$ cat src/rtl/pwm_cap_pkg.sv
// Purpose: shared types and helpers for the three-channel PWM duty capture block.
// Latency: n/a (types, constants and a combinational helper only).
// Backpressure: n/a.
package pwm_cap_pkg;

  // Width of every published duty value.
  localparam int unsigned DUTY_W = 8;

  // Largest representable duty; an all-low frame saturates to this.
  localparam logic [DUTY_W-1:0] DUTY_MAX = '1;

  typedef logic [DUTY_W-1:0] duty_t;

  // Scale a frame's low-cycle total down to DUTY_W bits by dropping the
  // low (frame_w - DUTY_W) bits (floor), clamping the one overflow case
  // (a frame that was low on every cycle) to DUTY_MAX.
  function automatic duty_t sat_duty(input logic [31:0] total, input int unsigned frame_w);
    logic [31:0] w_shifted;
    w_shifted = total >> (frame_w - DUTY_W);
    if (w_shifted > 32'(DUTY_MAX)) begin
      return DUTY_MAX;
    end
    return w_shifted[DUTY_W-1:0];
  endfunction

endpackage

$ cat src/rtl/pwm_cap_channel.sv
// Purpose: one PWM channel - synchroniser, edge detect, low counter, toggle flag, duty/edge output registers.
// Latency: input to counter SYNC_STAGES cycles; outputs update on the frame_end clock edge.
// Backpressure: none; outputs hold their value until the next frame end.
module pwm_cap_channel
  import pwm_cap_pkg::*;
#(
  parameter int unsigned FRAME_W     = 16,
  parameter int unsigned SYNC_STAGES = 2
) (
  input  logic              clk,
  input  logic              rst_n,
  input  logic              pwm_n,
  input  logic              frame_end,
  output logic [DUTY_W-1:0] duty,
  output logic              edge_seen
);

  // Synchroniser chain; reset to 1 so the input reads as deasserted.
  logic [SYNC_STAGES-1:0] r_sync;
  // Previous synchronised value, used for edge detection.
  logic                   r_prev;
  // Low-cycle counter; one extra bit so an all-low frame (2^FRAME_W) fits.
  logic [FRAME_W:0]       r_low_cnt;
  // Sticky flag: at least one synchronised edge seen this frame.
  logic                   r_toggle;
  // Published results of the last completed frame.
  logic [DUTY_W-1:0]      r_duty;
  logic                   r_edge_seen;

  logic                   w_sync;
  logic                   w_act;
  logic                   w_edge;
  logic [FRAME_W:0]       w_total;

  assign w_sync  = r_sync[SYNC_STAGES-1];
  assign w_act   = ~w_sync;
  assign w_edge  = w_sync ^ r_prev;
  // The frame-end cycle's own sample belongs to the ending frame.
  assign w_total = r_low_cnt + (FRAME_W+1)'(w_act);

  // Shift the asynchronous input through the synchroniser and track the previous synced value.
  always_ff @(posedge clk) begin
    if (!rst_n) begin
      r_sync <= '1;
      r_prev <= 1'b1;
    end else begin
      r_sync <= {r_sync[SYNC_STAGES-2:0], pwm_n};
      r_prev <= w_sync;
    end
  end

  // Accumulate low cycles and edges; restart both at frame end so the next sample starts the new frame.
  always_ff @(posedge clk) begin
    if (!rst_n) begin
      r_low_cnt <= '0;
      r_toggle  <= 1'b0;
    end else if (frame_end) begin
      r_low_cnt <= '0;
      r_toggle  <= 1'b0;
    end else begin
      r_low_cnt <= w_total;
      r_toggle  <= r_toggle | w_edge;
    end
  end

  // Publish the completed frame's duty and edge flag; hold between frame ends.
  always_ff @(posedge clk) begin
    if (!rst_n) begin
      r_duty      <= '0;
      r_edge_seen <= 1'b0;
    end else if (frame_end) begin
      r_duty      <= sat_duty(32'(w_total), FRAME_W);
      r_edge_seen <= r_toggle | w_edge;
    end
  end

  assign duty      = r_duty;
  assign edge_seen = r_edge_seen;

endmodule

$ cat src/rtl/pwm_duty_capture.sv
// Purpose: three-channel active-low PWM duty decoder publishing 8-bit duty per 2^FRAME_W clock frame.
// Latency: SYNC_STAGES cycles input to count; results and duty_valid_o appear the cycle after frame end.
// Backpressure: none; consumers sample on duty_valid_o, outputs hold between pulses.
module pwm_duty_capture
  import pwm_cap_pkg::*;
#(
  // FRAME_W must be >= 8 and match the source PWM period; SYNC_STAGES must be >= 2.
  parameter int unsigned FRAME_W     = 16,
  parameter int unsigned SYNC_STAGES = 2
) (
  input  logic                   clk_24MHz_i,
  input  logic                   rst_n_i,
  input  logic                   PWM_R_n_i,
  input  logic                   PWM_G_n_i,
  input  logic                   PWM_B_n_i,
  output logic [DUTY_W-1:0]      duty_R_o,
  output logic [DUTY_W-1:0]      duty_G_o,
  output logic [DUTY_W-1:0]      duty_B_o,
  output logic                   duty_valid_o,
  output logic [2:0]             edge_seen_o
);

  // Shared free-running frame counter.
  logic [FRAME_W-1:0] r_frame_cnt;
  logic               r_duty_valid;
  logic               w_frame_end;
  logic               w_edge_r;
  logic               w_edge_g;
  logic               w_edge_b;

  // Last cycle of a frame is when the counter is all ones.
  assign w_frame_end = &r_frame_cnt;

  // Free-running frame counter; a reset restarts the frame and discards any partial one.
  always_ff @(posedge clk_24MHz_i) begin
    if (!rst_n_i) begin
      r_frame_cnt <= '0;
    end else begin
      r_frame_cnt <= r_frame_cnt + FRAME_W'(1);
    end
  end

  // One-cycle valid pulse coinciding with the channels' output update.
  always_ff @(posedge clk_24MHz_i) begin
    if (!rst_n_i) begin
      r_duty_valid <= 1'b0;
    end else begin
      r_duty_valid <= w_frame_end;
    end
  end

  pwm_cap_channel #(
    .FRAME_W     (FRAME_W),
    .SYNC_STAGES (SYNC_STAGES)
  ) u_chan_r (
    .clk       (clk_24MHz_i),
    .rst_n     (rst_n_i),
    .pwm_n     (PWM_R_n_i),
    .frame_end (w_frame_end),
    .duty      (duty_R_o),
    .edge_seen (w_edge_r)
  );

  pwm_cap_channel #(
    .FRAME_W     (FRAME_W),
    .SYNC_STAGES (SYNC_STAGES)
  ) u_chan_g (
    .clk       (clk_24MHz_i),
    .rst_n     (rst_n_i),
    .pwm_n     (PWM_G_n_i),
    .frame_end (w_frame_end),
    .duty      (duty_G_o),
    .edge_seen (w_edge_g)
  );

  pwm_cap_channel #(
    .FRAME_W     (FRAME_W),
    .SYNC_STAGES (SYNC_STAGES)
  ) u_chan_b (
    .clk       (clk_24MHz_i),
    .rst_n     (rst_n_i),
    .pwm_n     (PWM_B_n_i),
    .frame_end (w_frame_end),
    .duty      (duty_B_o),
    .edge_seen (w_edge_b)
  );

  assign duty_valid_o = r_duty_valid;
  assign edge_seen_o  = {w_edge_r, w_edge_g, w_edge_b};

endmodule

$ cat config.mk
export PLATFORM = asap7
export DESIGN_NAME = pwm_duty_capture
export DESIGN_NICKNAME = d
export VERILOG_FILES = /design/src/rtl/pwm_cap_pkg.sv /design/src/rtl/pwm_cap_channel.sv /design/src/rtl/pwm_duty_capture.sv
export SDC_FILE = /design/constraint.sdc
export NUM_CORES = 1
export LEC_CHECK = 0
export BUFFER_PORTS_ARGS = -buffer_cell BUFx2_ASAP7_75t_R
export CORE_MARGIN = 2
export CORE_UTILIZATION = 23
export CORNER = BC
export DETAILED_ROUTE_END_ITERATION = 8
export GPL_ROUTABILITY_DRIVEN = 0
export HOLD_SLACK_MARGIN = 10.0
export PLACE_DENSITY = 0.46
export SETUP_SLACK_MARGIN = 20.0
export SLEW_MARGIN = 25
export SYNTH_ARGS = -nofsm -noshare
export SYNTH_HDL_FRONTEND = slang
export SYNTH_SLANG_ARGS = --single-unit
$ cat constraint.sdc
# times in ps, capacitances in fF
create_clock -name clk_24MHz_i -period 240 [get_ports clk_24MHz_i]
set_input_delay 12 -clock clk_24MHz_i [delete_from_list [all_inputs] [get_ports clk_24MHz_i]]
set_output_delay 12 -clock clk_24MHz_i [all_outputs]
set_load 2 [all_outputs]
$ cat asap7_excerpts/config.mk
# From asap7/config.mk (excerpt)
# The design's config.mk overrides what is set with ?=.
export DONT_USE_CELLS          = *x1p*_ASAP7* *xp*_ASAP7*
export DONT_USE_CELLS          += SDF* ICG*
export IO_PLACER_H             ?= M4
export IO_PLACER_V             ?= M5
export PLACE_DENSITY ?= 0.60
export MIN_ROUTING_LAYER       ?= M2
export MIN_CLK_ROUTING_LAYER   ?= M4
export MAX_ROUTING_LAYER       ?= M7
$ cat asap7_excerpts/tech.lef
# From asap7/lef/asap7_tech_1x_201209.lef (excerpt)
LAYER M1
  TYPE ROUTING ;
  DIRECTION VERTICAL ;
  PITCH 0.036 ;
  WIDTH 0.018 ;
END M1
LAYER M2
  TYPE ROUTING ;
  DIRECTION HORIZONTAL ;
  WIDTH 0.018 ;
  PITCH 0.045 0.036 ;
END M2
LAYER M3
  TYPE ROUTING ;
  DIRECTION VERTICAL ;
  PITCH 0.036 ;
  WIDTH 0.018 ;
END M3
LAYER M4
  TYPE ROUTING ;
  DIRECTION HORIZONTAL ;
  PITCH 0.048 ;
  WIDTH 0.024 ;
END M4
LAYER M5
  TYPE ROUTING ;
  DIRECTION VERTICAL ;
  PITCH 0.048 ;
  WIDTH 0.024 ;
END M5
LAYER M6
  TYPE ROUTING ;
  DIRECTION HORIZONTAL ;
  PITCH 0.064 ;
  WIDTH 0.032 ;
END M6
LAYER M7
  TYPE ROUTING ;
  DIRECTION VERTICAL ;
  PITCH 0.064 ;
  WIDTH 0.032 ;
  TYPE ROUTING ;
  DIRECTION VERTICAL ;
END M7
# From asap7/lef/asap7sc7p5t_28_R_1x_220121a.lef (excerpt)
SITE asap7sc7p5t
  CLASS CORE ;
  SIZE 0.054 BY 0.270 ;
END asap7sc7p5t
$ cat asap7_excerpts/setRC.tcl
# From asap7/setRC.tcl (excerpt)
# Resistance in kohm and capacitance in fF, per um of wire. Final timing uses extracted values instead.
set_layer_rc -layer M2 -resistance 4.62311E-02 -capacitance 1.84542E-01
set_layer_rc -layer M3 -resistance 3.63251E-02 -capacitance 1.53955E-01
set_layer_rc -layer M4 -resistance 2.03083E-02 -capacitance 1.89434E-01
set_layer_rc -layer M5 -resistance 1.93005E-02 -capacitance 1.71593E-01
set_layer_rc -layer M6 -resistance 1.18619E-02 -capacitance 1.76146E-01
set_layer_rc -layer M7 -resistance 1.25311E-02 -capacitance 1.47030E-01
set_wire_rc -signal -resistance 3.23151E-02 -capacitance 1.73323E-01
set_wire_rc -clock -resistance 5.13971E-02 -capacitance 1.44549E-01
$ cat asap7_excerpts/cells.lib
/* Excerpt of the cell library that the flow read, with its values unchanged. It holds, for a
   selection of cell families, the type with the most total area after synthesis (run 1). Some cells
   of the worst setup path after layout (run 1) are included. Delay tables are given for some arcs
   of that path. Where several tables fit an arc's edges, the slowest sets its delay; tables that
   set no delay on this path are left out. The other tables are samples, cut to their first index
   points. All files have the units and conditions of the first. Other cells, attributes and tables
   are omitted. */
/* asap7/lib/NLDM/asap7sc7p5t_AO_RVT_FF_nldm_211120.lib.gz */
library (asap7sc7p5t_AO_RVT_FF_nldm_211120) {
  delay_model : table_lookup;
  capacitive_load_unit (1,ff);
  leakage_power_unit : "1pW";
  time_unit : "1ps";
  voltage_unit : "1V";
  nom_temperature : 0;
  nom_voltage : 0.77;
  operating_conditions (PVT_0P77V_0C) {
    process : 1;
    temperature : 0;
    voltage : 0.77;
  }
  lu_table_template (delay_template_7x7_x1) {
    variable_1 : input_net_transition;
    variable_2 : total_output_net_capacitance;
  }
  cell (AO221x2_ASAP7_75t_R) {
    area : 0.16038;
    pin (Y) {
      direction : output;
      function : "(A1 * A2) + (B1 * B2) + (C)";
      max_capacitance : 92.16;
      timing () {
        related_pin : "B2";
        timing_sense : positive_unate;
        timing_type : combinational;
        when : "(A1 * !A2 * B1 * !C)";
        cell_rise (delay_template_7x7_x1) {
          index_1 ("5, 10, 20, 40, 80, 160, 320");
          index_2 ("1.44, 2.88, 5.76, 11.52, 23.04, 46.08, 92.16");
          values ( \
            "20.7179, 23.6642, 28.5271, 36.9306, 52.531, 82.9979, 143.684", \
            "21.6339, 24.5771, 29.4374, 37.846, 53.4455, 83.9147, 144.602", \
            "23.5078, 26.4467, 31.3134, 39.7129, 55.3128, 85.7859, 146.475", \
            "26.6513, 29.6361, 34.5526, 43.0314, 58.6435, 89.1426, 149.818", \
            "31.5371, 34.6034, 39.6187, 48.2012, 63.9562, 94.5687, 155.219", \
            "38.1727, 41.4542, 46.676, 55.3965, 71.2039, 101.786, 162.835", \
            "46.4974, 50.122, 55.7349, 64.7855, 80.8329, 111.485, 172.287" \
          );
        }
      }
    }
    pin (A1) {
      direction : input;
      capacitance : 0.523944;
    }
    pin (A2) {
      direction : input;
      capacitance : 0.489429;
    }
    pin (B1) {
      direction : input;
      capacitance : 0.570629;
    }
    pin (B2) {
      direction : input;
      capacitance : 0.537131;
    }
    pin (C) {
      direction : input;
      capacitance : 0.533998;
    }
  }
}
/* asap7/lib/NLDM/asap7sc7p5t_INVBUF_RVT_FF_nldm_220122.lib.gz */
library (asap7sc7p5t_INVBUF_RVT_FF_nldm_211120) {
  lu_table_template (delay_template_7x7_x1) {
    variable_1 : input_net_transition;
    variable_2 : total_output_net_capacitance;
  }
  cell (BUFx3_ASAP7_75t_R) {
    area : 0.08748;
    pin (Y) {
      direction : output;
      function : "A";
      max_capacitance : 92.16;
      timing () {
        related_pin : "A";
        timing_sense : positive_unate;
        timing_type : combinational;
        cell_fall (delay_template_7x7_x1) {
          index_1 ("5, 10, 20, 40, 80, 160, 320");
          index_2 ("1.44, 2.88, 5.76, 11.52, 23.04, 46.08, 92.16");
          values ( \
            "12.1753, 13.7857, 16.5021, 21.2998, 30.376, 48.2728, 83.9723", \
            "13.7892, 15.4008, 18.1104, 22.91, 31.9999, 49.9048, 85.5989", \
            "16.8735, 18.4813, 21.196, 26.0084, 35.091, 52.977, 88.6855", \
            "21.4569, 23.1935, 26.0286, 30.9357, 40.0614, 57.9568, 93.6266", \
            "27.9178, 29.7985, 32.795, 37.8172, 47.0131, 64.9496, 100.498", \
            "36.7644, 38.8452, 42.1467, 47.4446, 56.6964, 74.5096, 110.114", \
            "49.6091, 51.953, 55.6697, 61.3955, 71.0156, 88.8578, 124.479" \
          );
        }
      }
    }
    pin (A) {
      direction : input;
      capacitance : 0.693513;
    }
  }
}
/* asap7/lib/NLDM/asap7sc7p5t_SIMPLE_RVT_FF_nldm_211120.lib.gz */
library (asap7sc7p5t_SIMPLE_RVT_FF_nldm_250407) {
  lu_table_template (delay_template_7x7) {
    variable_1 : input_net_transition;
    variable_2 : total_output_net_capacitance;
  }
  cell (AND3x1_ASAP7_75t_R) {
    area : 0.08748;
    cell_leakage_power : 64.4823;
    leakage_power () {
      value : 64.4823;
    }
    pin (Y) {
      direction : output;
      function : "(A * B * C)";
      max_capacitance : 46.08;
    }
    pin (A) {
      direction : input;
      capacitance : 0.653322;
    }
    pin (B) {
      direction : input;
      capacitance : 0.612447;
    }
    pin (C) {
      direction : input;
      capacitance : 0.645417;
    }
  }
  cell (OR5x1_ASAP7_75t_R) {
    area : 0.11664;
    pin (Y) {
      direction : output;
      function : "(A) + (B) + (C) + (D) + (E)";
      max_capacitance : 46.08;
      timing () {
        related_pin : "D";
        timing_sense : positive_unate;
        timing_type : combinational;
        cell_fall (delay_template_7x7) {
          index_1 ("5, 10, 20, 40, 80, 160, 320");
          index_2 ("0.72, 1.44, 2.88, 5.76, 11.52, 23.04, 46.08");
          values ( \
            "31.0154, 34.1902, 39.3472, 47.8413, 62.5728, 89.858, 143.277", \
            "31.9488, 35.1254, 40.2692, 48.7728, 63.4906, 90.7866, 144.206", \
            "33.6021, 36.7786, 41.9195, 50.4247, 65.15, 92.4509, 145.871", \
            "36.3921, 39.5975, 44.7668, 53.2798, 68.0244, 95.3381, 148.739", \
            "40.2084, 43.5131, 48.8743, 57.6098, 72.5667, 99.9795, 153.383", \
            "46.3699, 49.8347, 55.3851, 64.3203, 79.5006, 107.21, 160.851", \
            "57.3596, 61.1592, 67.1435, 76.5934, 92.1576, 120.086, 173.673" \
          );
        }
      }
    }
    pin (A) {
      direction : input;
      capacitance : 0.56734;
    }
    pin (B) {
      direction : input;
      capacitance : 0.522478;
    }
    pin (C) {
      direction : input;
      capacitance : 0.520474;
    }
    pin (D) {
      direction : input;
      capacitance : 0.52088;
    }
    pin (E) {
      direction : input;
      capacitance : 0.561649;
    }
  }
  cell (XOR2x2_ASAP7_75t_R) {
    area : 0.16038;
    cell_leakage_power : 157.72;
    leakage_power () {
      value : 157.72;
    }
    pin (Y) {
      direction : output;
      function : "(A * !B) + (!A * B)";
      max_capacitance : 92.16;
    }
    pin (A) {
      direction : input;
      capacitance : 0.995826;
    }
    pin (B) {
      direction : input;
      capacitance : 1.08174;
    }
  }
}
/* asap7/lib/NLDM/asap7sc7p5t_SEQ_RVT_FF_nldm_220123.lib */
library (asap7sc7p5t_SEQ_RVT_FF_nldm_220123) {
  power_lut_template (passive_power_template_7x1) {
    variable_1 : input_transition_time;
  }
  cell (DFFHQNx1_ASAP7_75t_R) {
    area : 0.2916;
    leakage_power () {
      value : 150.698;
    }
    pin (QN) {
      direction : output;
      function : "IQN";
      max_capacitance : 46.08;
    }
    pin (CLK) {
      direction : input;
      capacitance : 0.52201;
      internal_power () {
        when : "(!D * !QN)";
        fall_power (passive_power_template_7x1) {
          index_1 ("5, 10, 20");
          values ( \
            "0.729938, 0.724046, 0.718802" \
          );
        }
      }
    }
    pin (D) {
      direction : input;
      capacitance : 0.62135;
    }
    ff (IQN,IQNN) {
      clocked_on : "CLK";
      next_state : "!D";
    }
  }
}
# == Cells and area after synthesis (run 1), for the excerpt's cell types ==
# synth_cell_usage
cell,n,area_um2
DFFHQNx1,107,31.201
AND3x1,42,3.674
XOR2x2,21,3.368
AO221x2,20,3.208
OR5x1,10,1.166
BUFx3,4,0.350
types not in the excerpt (29),246,22.818
total,450,65.785

# == Worst setup path after layout (run 1), arc by arc ==
# With extracted wires. A load is pins plus wire; the timer also models wire resistance, so a delay can differ from the table's value at that load.
# layout_launch
path_type,register -> register
launch_clk_at_ps,51.6
# layout_arcs
cell,pins,edges,input_wire_delay_ps,in_slew_ps,load_fF,arc_delay_ps
DFFHQNx1,CLK -> QN,rise -> fall,0.0,24.5,1.37,40.5
OR5x1,D -> Y,fall -> fall,0.1,16.9,1.56,36.7
OR5x2,D -> Y,fall -> fall,0.1,16.1,4.36,46.4
BUFx3,A -> Y,fall -> fall,0.4,23.2,3.27,19.5
OR3x1,A -> Y,fall -> fall,0.3,9.5,1.32,21.2
XOR2x2,B -> Y,fall -> rise,0.2,12.1,1.33,25.8
AO221x2,B2 -> Y,rise -> rise,0.1,8.7,0.71,19.9
# layout_path_end
arrival_ps,262.9
required_time_ps,284.0
path_slack_ps,21.2

==> flow_metrics.env, run 1 <==
export IMPL_wl_m4_um=81
export IMPL_worstSetupPathType="reg -> reg"
export IMPL_fin_nets=528
export IMPL_dr_pass1_iters=4
export IMPL_start_util=0.2333
export IMPL_worst_r2r_endpoint="u_chan_r.duty[7]"
export IMPL_crit_buf_inv=1
export IMPL_hp_start="PWM_R_n_i"
export IMPL_syn_nets=455
export IMPL_dieArea_um2=437.3
export IMPL_syn_inst=450
export IMPL_min_delay_worst_endpoint="u_chan_r.r_sync[0]"
export IMPL_min_delay_path_depth=6
export IMPL_slew_headroom=0.7357
export IMPL_status="completed"
export IMPL_worst_slew_pin_slew_ps=84.58
export IMPL_final_max_slew_viol_count=0
export IMPL_wl_per_cell_um=1.794
export IMPL_routed_via_density=6.291
export IMPL_ant_nets=0
export IMPL_powerDensity_nw_per_um2=14360
export IMPL_die_x_um=20.91
export IMPL_grt_pass1_vias=3784
export IMPL_grt_usage=0.03268
export IMPL_critPathTopFamily="simple AND/OR/NAND/NOR gates"
export IMPL_io_buffers=32
export IMPL_hold_viol_final=0
export IMPL_grt_max_degree=37
export IMPL_fin_ws_ps=21.17
export IMPL_period_needed_ps=218.8
export IMPL_cts_sinks=107
export IMPL_endpoint_kind="flip-flop"
export IMPL_critPathRequiredTime_ps=284
export IMPL_cts_tree="built"
export IMPL_setup_tns_final_ps=0
export IMPL_clockRootBuffer="BUFx4"
export IMPL_syn_cell_area_um2=65.79
export IMPL_drtIter0Drc=114
export IMPL_whs_ps=20.05
export IMPL_core_um2=282.0
export IMPL_clockBufferDepth=2
export IMPL_crit_arrival_ps=263
export IMPL_drive_gt1_frac=0.4091
export IMPL_numCtsBuffers=9
export IMPL_grt_overflow_total=0
export IMPL_hpwl_um=829.5
export IMPL_m3WireLength_um=536
export IMPL_r2r_cells=6
export IMPL_wl_m2_um=526
export IMPL_yosysWarnings=1
export IMPL_max_cap_violations=0
export IMPL_placementRows=62
export IMPL_insertion_delay_ps=53
export IMPL_dpl_worst_slack_ps=4.862
export IMPL_grt_setup_unrepaired="yes"
export IMPL_rrSetupSlack_ps=21
export IMPL_areaGrowthSynthToFinish_pct=16.36
export IMPL_leakage_nw=48.84
export IMPL_drt_wl_total_mm=1.170
export IMPL_start_kind="flip-flop"
export IMPL_vdd_drop_max_uv=3272
export IMPL_grt_pass1_wl_mm=1.853
export IMPL_path_cells="OR5x1, OR5x2, BUFx3, OR3x1, XOR2x2, AO221x2"
export IMPL_slowest_stage="OR5x2"
export IMPL_synth_area_per_cell_um2=0.1462
export IMPL_slowest_delay_ps=46
export IMPL_antenna_cells=0
export IMPL_yosysUniqueCellTypes=35
export IMPL_die_height_um=20.91
export IMPL_cts_htree_levels=3
export IMPL_hold_class="in -> reg"
export IMPL_setup_violations=0
export IMPL_clk_pin_slew_ps=25
export IMPL_ys_seq_area_frac=0.4743
export IMPL_vias=4102
export IMPL_drc=0
export IMPL_io_pin_count=33
export IMPL_ys_ff_latch=107
export IMPL_r2r_start="u_chan_r.r_low_cnt[6]"
export IMPL_max_freq_ghz=4.570
export IMPL_finalClockSkew_ps=4.923
export IMPL_timing_final_crit_share=0.9118
export IMPL_crit_path_max_fanout=5
-- layout by cell type (no fill, tap or decap), types with 3 or more instances in the layout --
master | synthesis | layout
XNOR2x2 | 11 | 11
OA31x2 | 3 | 3
OA21x2 | 3 | 3
OR2x2 | 17 | 17
OR5x2 | 1 | 3
INVx1 | 42 | 42
AND3x1 | 42 | 42
OR3x1 | 24 | 24
AO221x2 | 20 | 20
OAI21x1 | 13 | 13
BUFx3 | 4 | 34
NOR3x1 | 4 | 4
NOR2x1 | 7 | 7
AND2x2 | 28 | 28
INVx5 | 0 | 3
XOR2x2 | 21 | 21
OR4x1 | 20 | 20
OR5x1 | 10 | 9
AOI21x1 | 3 | 3
OA211x2 | 3 | 3
BUFx4 | 0 | 9
DFFHQNx1 | 107 | 107
NAND2x1 | 33 | 32
BUFx2 | 15 | 46
-- worst max-delay path by stage --
stage                     startpoint                to  slack, ps  depth (start not counted)
3_5_place_dp   u_chan_r.r_low_cnt[7]  u_chan_r.duty[7]          5                          6
6_report       u_chan_r.r_low_cnt[6]  u_chan_r.duty[7]         21                          6
5_1_grt               r_frame_cnt[3]  u_chan_r.duty[4]         16                          6
3_3_place_gp   u_chan_r.r_low_cnt[7]  u_chan_r.duty[6]          7                          5
2_1_floorplan         r_frame_cnt[0]  u_chan_r.duty[0]          6                          7
4_1_cts        u_chan_r.r_low_cnt[7]  u_chan_r.duty[7]         20                          6
-- cells in the mapped netlist (all sizes together) --
| cell type | number | area share |
|---|---|---|
| OR5 | 11 | 0.020 |
| OA21 | 3 | 0.0047 |
| XNOR2 | 11 | 0.027 |
| NOR3 | 4 | 0.0098 |
| OR4 | 20 | 0.031 |
| AND5 | 2 | 0.0035 |
| OA211 | 3 | 0.0053 |
| OAI21 | 13 | 0.023 |
| OR2 | 17 | 0.023 |
| OA31 | 3 | 0.010 |
| AO21 | 2 | 0.0027 |
| AOI211 | 1 | 0.0027 |
| DFFHQN | 107 | 0.47 |
| NAND2 | 33 | 0.044 |
| AO32 | 1 | 0.0020 |
| AOI21 | 3 | 0.0053 |
| AND2 | 29 | 0.039 |
| AO221 | 20 | 0.049 |
| XOR2 | 21 | 0.051 |
| OR3 | 25 | 0.033 |
| INV | 43 | 0.029 |
| OAI22 | 2 | 0.0044 |
| NOR2 | 7 | 0.0093 |
| BUF | 22 | 0.028 |
| AND3 | 44 | 0.062 |
| AND4 | 2 | 0.0031 |
| AO31 | 1 | 0.0035 |
-- tightest hold or removal path, stage by stage --
cell and delay (ps):
BUFx2 10, BUFx2 12, BUFx2 12, BUFx2 12, OR2x2 14, BUFx2 12
-- state kept, by name (all words and copies together), names as in the netlist, 2 cells and up --
register and count:
u_chan_b.r_low_cnt 17, u_chan_g.r_low_cnt 17, u_chan_r.r_low_cnt 17, r_frame_cnt 16
u_chan_b.duty 8, u_chan_g.duty 8, u_chan_r.duty 8, u_chan_b.r_sync 2
u_chan_g.r_sync 2, u_chan_r.r_sync 2
-- cells by family after synthesis --
group | Yosys count | share of synthesized area
AND/OR/NAND/NOR | 194 | 0.2779
flip-flops | 107 | 0.4743
buffers and inverters | 65 | 0.05740
AO/OA/AOI/OAI | 52 | 0.1124
XOR/XNOR | 32 | 0.07801
-- layout make-up --
cell class                      instances  area, um2
Clock buffer                            9     0.9185
Clock inverter                          7      1.137
Fill cell                            1198      205.5
Inverter                               43      1.925
Multi-Input combinational cell        279      31.01
Sequential cell                       107      31.20
Tap cell                              124      3.616
Timing Repair Buffer                   83      6.736
-- per-layer routing --
metal,part of all wire,up-vias,GRT usage
M2,0.45,2243,0.07567
M3,0.46,137,0.06023
M6,0,0,0
M1,-,1698,-
M7,0,-,0
M4,0.069,24,0.01530
M5,0.021,0,0.008929
-- repair_timing --
action,4_1_cts,5_1_grt
pin swaps,3,5
setup buffers,2,5
endpoints found under the hold margin,31,0
cloned,0,1
hold buffers,14,0
setup endpoints to repair,36,28
resized for setup,3,3
-- power breakdown --
group / internal (W) / switching (W) / total, W
Sequential: 0.000674 / 0.00000491 / 0.000679
Clock: 0.000116 / 0.000255 / 0.000371
Combinational: 0.0000245 / 0.0000237 / 0.0000483
-- stage by stage --
step	total power, W	cells	utilization	instance area [um2]
after floorplan	0.0007399	450	-	65.87
after global placement	0.0007494	614	0.2573	72.56
after detailed placement	0.0007499	614	0.2573	72.56
after CTS	0.001108	646	0.2692	75.92
after global routing	0.001129	652	0.2714	76.55
final	0.001099	652	0.2714	76.55
Note: power is estimated with default switching activity, not from simulation.
==> run 2: changes to the inputs <==
--- a/config.mk
+++ b/config.mk
@@ -12,7 +12,7 @@
 export DETAILED_ROUTE_END_ITERATION = 8
 export GPL_ROUTABILITY_DRIVEN = 0
 export HOLD_SLACK_MARGIN = 10.0
-export PLACE_DENSITY = 0.46
+export PLACE_DENSITY = 0.5
 export SETUP_SLACK_MARGIN = 20.0
 export SLEW_MARGIN = 25
 export SYNTH_ARGS = -nofsm -noshare
==> flow_metrics.env, run 2 (same netlist as run 1, synthesis figures left out) <==
export IMPL_status="completed"
export IMPL_start_util=0.2333
export IMPL_io_pin_count=33
export IMPL_worstSetupPathType="reg -> reg"
export IMPL_dieArea_um2=437.3
export IMPL_areaGrowthSynthToFinish_pct=16.71
export IMPL_fin_nets=524
export IMPL_fin_ws_ps=21.41
export IMPL_drive_gt1_frac=0.4065
export IMPL_drc=0
export IMPL_final_max_slew_viol_count=0
export IMPL_clockBufferDepth=2
export IMPL_regArea_um2=31.20
export IMPL_dpl_cell_area_um2=72.51
export IMPL_layout_common_cells="107 x DFFHQNx1, 47 x BUFx2, 42 x INVx1, 42 x AND3x1, 32 x NAND2x1"
export IMPL_routed_via_density=6.244
export IMPL_powerDensity_nw_per_um2=15630
export IMPL_vias=4046
export IMPL_min_delay_worst_endpoint="u_chan_g.duty[2]"
export IMPL_core_um2=282.0
export IMPL_slew_headroom=0.7352
export IMPL_grt_setup_unrepaired="yes"
export IMPL_grt_pass1_vias=3828
export IMPL_reg_top3="u_chan_b.r_low_cnt x17, u_chan_g.r_low_cnt x17, u_chan_r.r_low_cnt x17"
export IMPL_clockRootBuffer="BUFx4"
export IMPL_worst_r2r_endpoint="u_chan_r.duty[7]"
export IMPL_numCtsBuffers=9
export IMPL_fillers=1216
export IMPL_hold_class="in -> reg"
export IMPL_worst_slew_pin_slew_ps=84.74
export IMPL_setup_tns_final_ps=0
export IMPL_dpl_worst_slack_ps=5.534
export IMPL_hp_start="rst_n_i"
export IMPL_placementRows=62
export IMPL_die_x_um=20.91
export IMPL_critPathRequiredTime_ps=282
export IMPL_grt_max_degree=37
export IMPL_hpwl_um=838.4
export IMPL_wl_m4_um=70
export IMPL_m3WireLength_um=564
export IMPL_grt_pass1_wl_mm=1.854
export IMPL_max_cap_violations=0
export IMPL_min_delay_path_depth=5
export IMPL_period_needed_ps=218.6
export IMPL_insertion_delay_ps=50
export IMPL_stdcell_area_um2=76.78
export IMPL_ant_nets=0
export IMPL_cts_htree_levels=3
export IMPL_start_kind="flip-flop"
export IMPL_crit_path_max_fanout=8
export IMPL_top_layer="M5"
export IMPL_max_freq_ghz=4.575
export IMPL_r2r_start="u_chan_r.r_low_cnt[7]"
export IMPL_cp_startpoint="u_chan_r.r_low_cnt[7]"
export IMPL_drt_wl_total_mm=1.158
export IMPL_leakage_nw=49.76
export IMPL_rrSetupSlack_ps=21
export IMPL_wl_per_cell_um=1.787
export IMPL_setup_violations=0
export IMPL_crit_arrival_ps=261
export IMPL_layout_commonest_cell="DFFHQNx1"
export IMPL_r2r_cells=6
export IMPL_wl_m2_um=499
export IMPL_antenna_cells=0
export IMPL_timing_final_crit_share=0.9108
export IMPL_die_height_um=20.91
export IMPL_endpoint_kind="flip-flop"
export IMPL_multi_input_area_um2=30.92
export IMPL_cts_tree="built"
export IMPL_whs_ps=10.38
export IMPL_drtIter0Drc=114
export IMPL_cts_sinks=107
export IMPL_io_buffers=32
export IMPL_grt_usage=0.03267
export IMPL_utilization=0.2722
export IMPL_vdd_drop_max_uv=3750
export IMPL_hold_viol_final=0
export IMPL_finalClockSkew_ps=3.494
export IMPL_grt_overflow_total=0
export IMPL_clk_pin_slew_ps=22
export IMPL_dr_pass1_iters=4
-- run 2: power by group --
group	leakage [nW]	total [W]	switching [W]	internal [W]
Sequential	17.3	0.000678	0.00000409	0.000674
Clock	2.01	0.000472	0.000225	0.000247
Combinational	30.4	0.0000499	0.0000241	0.0000258
Total	49.8	0.00120	0.000253	0.000947
-- run 2: metrics by stage --
stage | power, W | cells
after global placement | 0.0007488 | 612
after global routing | 0.001228 | 648
after floorplan | 0.0007399 | 450
after CTS | 0.001207 | 643
after detailed placement | 0.0007493 | 612
final | 0.001200 | 648
-- run 2: worst max-delay path by stage --
stage,endpoint,slack [ps],cells past startpoint
detailed placement,u_chan_r.duty[6],6,5
global placement,u_chan_r.duty[3],11,5
CTS,u_chan_r.duty[6],19,6
floorplan,u_chan_r.duty[0],6,7
finish,u_chan_r.duty[7],21,6
global route,u_chan_r.duty[2],18,6
-- run 2: area by class of cell --
type                       count  share of cell area
clock buffer                  15             0.02924
clock inverter                 1           0.0009495
inverter                      43             0.02507
multi-input combinational    278              0.4028
sequential                   107              0.4064
tap                          124             0.04709
timing repair buffer          80             0.08849
-- run 2: worst max-delay path, cell delays in order (launching register included) --
cell and delay (ps):
DFFHQNx1 41, OR5x1 34, OR5x2 51, BUFx6f 19, OR3x1 20, XOR2x2 25, AO221x2 20
-- run 2: metal layers --
metal	track usage	vias up
M5	0.008376	0
M2	0.07277	2219
M3	0.06412	112
M6	0	0
M7	0	-
M1	-	1686
M4	0.01388	29
-- run 2: repair_timing --
item	4_1_cts	5_1_grt
hold endpoints to repair	31	0
setup endpoints to repair	28	28
resized for setup	1	5
setup buffers	1	5
pin swaps	1	10
hold buffers	14	0
==> run 3: changes to the inputs <==
--- a/config.mk
+++ b/config.mk
@@ -13,6 +13,7 @@
 export GPL_ROUTABILITY_DRIVEN = 0
 export HOLD_SLACK_MARGIN = 10.0
 export PLACE_DENSITY = 0.5
+export REMOVE_ABC_BUFFERS = 1
 export SETUP_SLACK_MARGIN = 20.0
 export SLEW_MARGIN = 25
 export SYNTH_ARGS = -nofsm -noshare
==> flow_metrics.env, run 3 (same netlist as run 1, synthesis figures left out) <==
export IMPL_status="completed"
export IMPL_dp_cells=613
export IMPL_endpoint_kind="flip-flop"
export IMPL_drive_gt1_frac=0.4083
export IMPL_fillers=1222
export IMPL_hpwl_um=813.1
export IMPL_m3WireLength_um=535
export IMPL_wl_m4_um=71
export IMPL_finalClockSkew_ps=4.289
export IMPL_powerDensity_nw_per_um2=15060
export IMPL_slowest_delay_ps=41
export IMPL_max_freq_ghz=4.596
export IMPL_vdd_drop_max_uv=3747
export IMPL_cts_sinks=107
export IMPL_clk_pin_slew_ps=23
export IMPL_core_um2=282.0
export IMPL_hold_viol_final=0
export IMPL_critPathRequiredTime_ps=288
export IMPL_layout_commonest_cell="DFFHQNx1"
export IMPL_setup_violations=0
export IMPL_utilization=0.2710
export IMPL_grt_setup_unrepaired="yes"
export IMPL_layout_cells_non_filler=653
export IMPL_wl_m2_um=501
export IMPL_io_buffers=32
export IMPL_min_delay_path_depth=4
export IMPL_antenna_cells=0
export IMPL_layout_common_cells="107 x DFFHQNx1, 46 x BUFx2, 42 x INVx1, 42 x AND3x1, 39 x BUFx3"
export IMPL_min_delay_worst_endpoint="u_chan_g.r_prev"
export IMPL_drc=0
export IMPL_fin_nets=529
export IMPL_wl_per_cell_um=1.724
export IMPL_numCtsBuffers=9
export IMPL_placementRows=62
export IMPL_timing_final_crit_share=0.9067
export IMPL_drtIter0Drc=97
export IMPL_drt_wl_total_mm=1.126
export IMPL_grt_usage=0.03200
export IMPL_routed_via_density=6.170
export IMPL_areaGrowthSynthToFinish_pct=16.20
export IMPL_stdcell_area_um2=76.44
export IMPL_grt_pass1_vias=3880
export IMPL_r2r_cells=6
export IMPL_start_kind="flip-flop"
export IMPL_rrSetupSlack_ps=22
export IMPL_hold_class="in -> reg"
export IMPL_grt_overflow_total=0
export IMPL_worst_r2r_endpoint="u_chan_r.duty[7]"
export IMPL_path_cells="OR5x1, OR3x2, OR4x1, AND2x4, BUFx3, AO221x2"
export IMPL_worstSetupPathType="reg -> reg"
export IMPL_crit_arrival_ps=266
export IMPL_vias=4029
export IMPL_die_height_um=20.91
export IMPL_start_util=0.2333
export IMPL_io_pin_count=33
export IMPL_worst_slew_pin_slew_ps=80.47
export IMPL_ant_nets=0
export IMPL_max_cap_violations=0
export IMPL_setup_tns_final_ps=0
export IMPL_r2r_start="r_frame_cnt[4]"
export IMPL_clockRootBuffer="BUFx4"
export IMPL_dpl_cell_area_um2=72.48
export IMPL_clockBufferDepth=2
export IMPL_period_needed_ps=217.6
export IMPL_cts_htree_levels=3
export IMPL_cts_tree="built"
export IMPL_crit_path_max_fanout=26
export IMPL_dr_pass1_iters=3
export IMPL_leakage_nw=49.45
export IMPL_insertion_delay_ps=51
export IMPL_slowest_stage="DFFHQNx1"
export IMPL_grt_pass1_wl_mm=1.842
export IMPL_slew_headroom=0.7485
export IMPL_grt_max_degree=37
export IMPL_final_max_slew_viol_count=0
export IMPL_top_layer="M5"
export IMPL_whs_ps=9.551
export IMPL_dieArea_um2=437.3
export IMPL_hp_start="rst_n_i"
export IMPL_reg_top3="u_chan_b.r_low_cnt x17, u_chan_g.r_low_cnt x17, u_chan_r.r_low_cnt x17"
export IMPL_die_x_um=20.91
==> run 3: area by class of cell <==
class / instances / area (um2) / share of cell area
Clock inverter: 2 / 0.1458 / 0.001907
Clock buffer: 14 / 1.895 / 0.02479
Tap cell: 124 / 3.616 / 0.04730
Sequential cell: 107 / 31.20 / 0.4082
Multi-Input combinational cell: 278 / 30.82 / 0.4032
Timing Repair Buffer: 85 / 6.838 / 0.08945
Inverter: 43 / 1.925 / 0.02518
==> run 3: repair_timing <==
action / in CTS / in global routing
resized for setup: 1 / 0
setup buffers: 6 / 5
hold buffers: 13 / 0
pin swaps: 1 / 1
hold endpoints to repair: 23 / 0
endpoints found under the setup margin: 21 / 11
==> run 3: how the worst max path moves through the flow <==
stage                                     start                to  slack [ps]  depth (start not counted)
after detailed placement  u_chan_r.r_low_cnt[7]  u_chan_r.duty[2]           8                          6
after CTS                        r_frame_cnt[4]  u_chan_r.duty[7]          24                          6
after global placement    u_chan_r.r_low_cnt[7]  u_chan_r.duty[2]          10                          6
final                            r_frame_cnt[4]  u_chan_r.duty[7]          22                          6
after floorplan                  r_frame_cnt[0]  u_chan_b.duty[6]         -55                          5
after global routing             r_frame_cnt[4]  u_chan_r.duty[7]          19                          6
==> run 3: metrics by stage <==
stage / power [W] / setup slack [ps]
detailed placement: 0.0007488 / 7.727
finish: 0.001151 / 22.40
floorplan: 0.0007324 / -54.54
global route: 0.001182 / 19.08
CTS: 0.001161 / 23.51
global placement: 0.0007485 / 9.545
==> run 3: report_power, final <==
part           internal [W]  leakage (nW)  total [W]  switching, W
Combinational     0.0000238          30.4  0.0000470     0.0000232
Sequential         0.000674          17.3   0.000679    0.00000462
Clock              0.000203          1.69   0.000425      0.000222
Total              0.000901          49.4    0.00115      0.000250
==> run 3: critical path: cells and delay by family, from the launching register on <==
| family | cells | cell delay [ps] |
|---|---|---|
| flip-flops | 1 | 41 |
| AO/OA/AOI/OAI | 1 | 26 |
| buffers and inverters | 1 | 23 |
| AND/OR/NAND/NOR | 4 | 121 |
==> run 3: metal layers <==
layer	vias up	track usage
M2	2192	0.07324
M1	1696	-
M6	0	0
M3	117	0.06153
M4	24	0.01504
M7	-	0
M5	0	0.006167
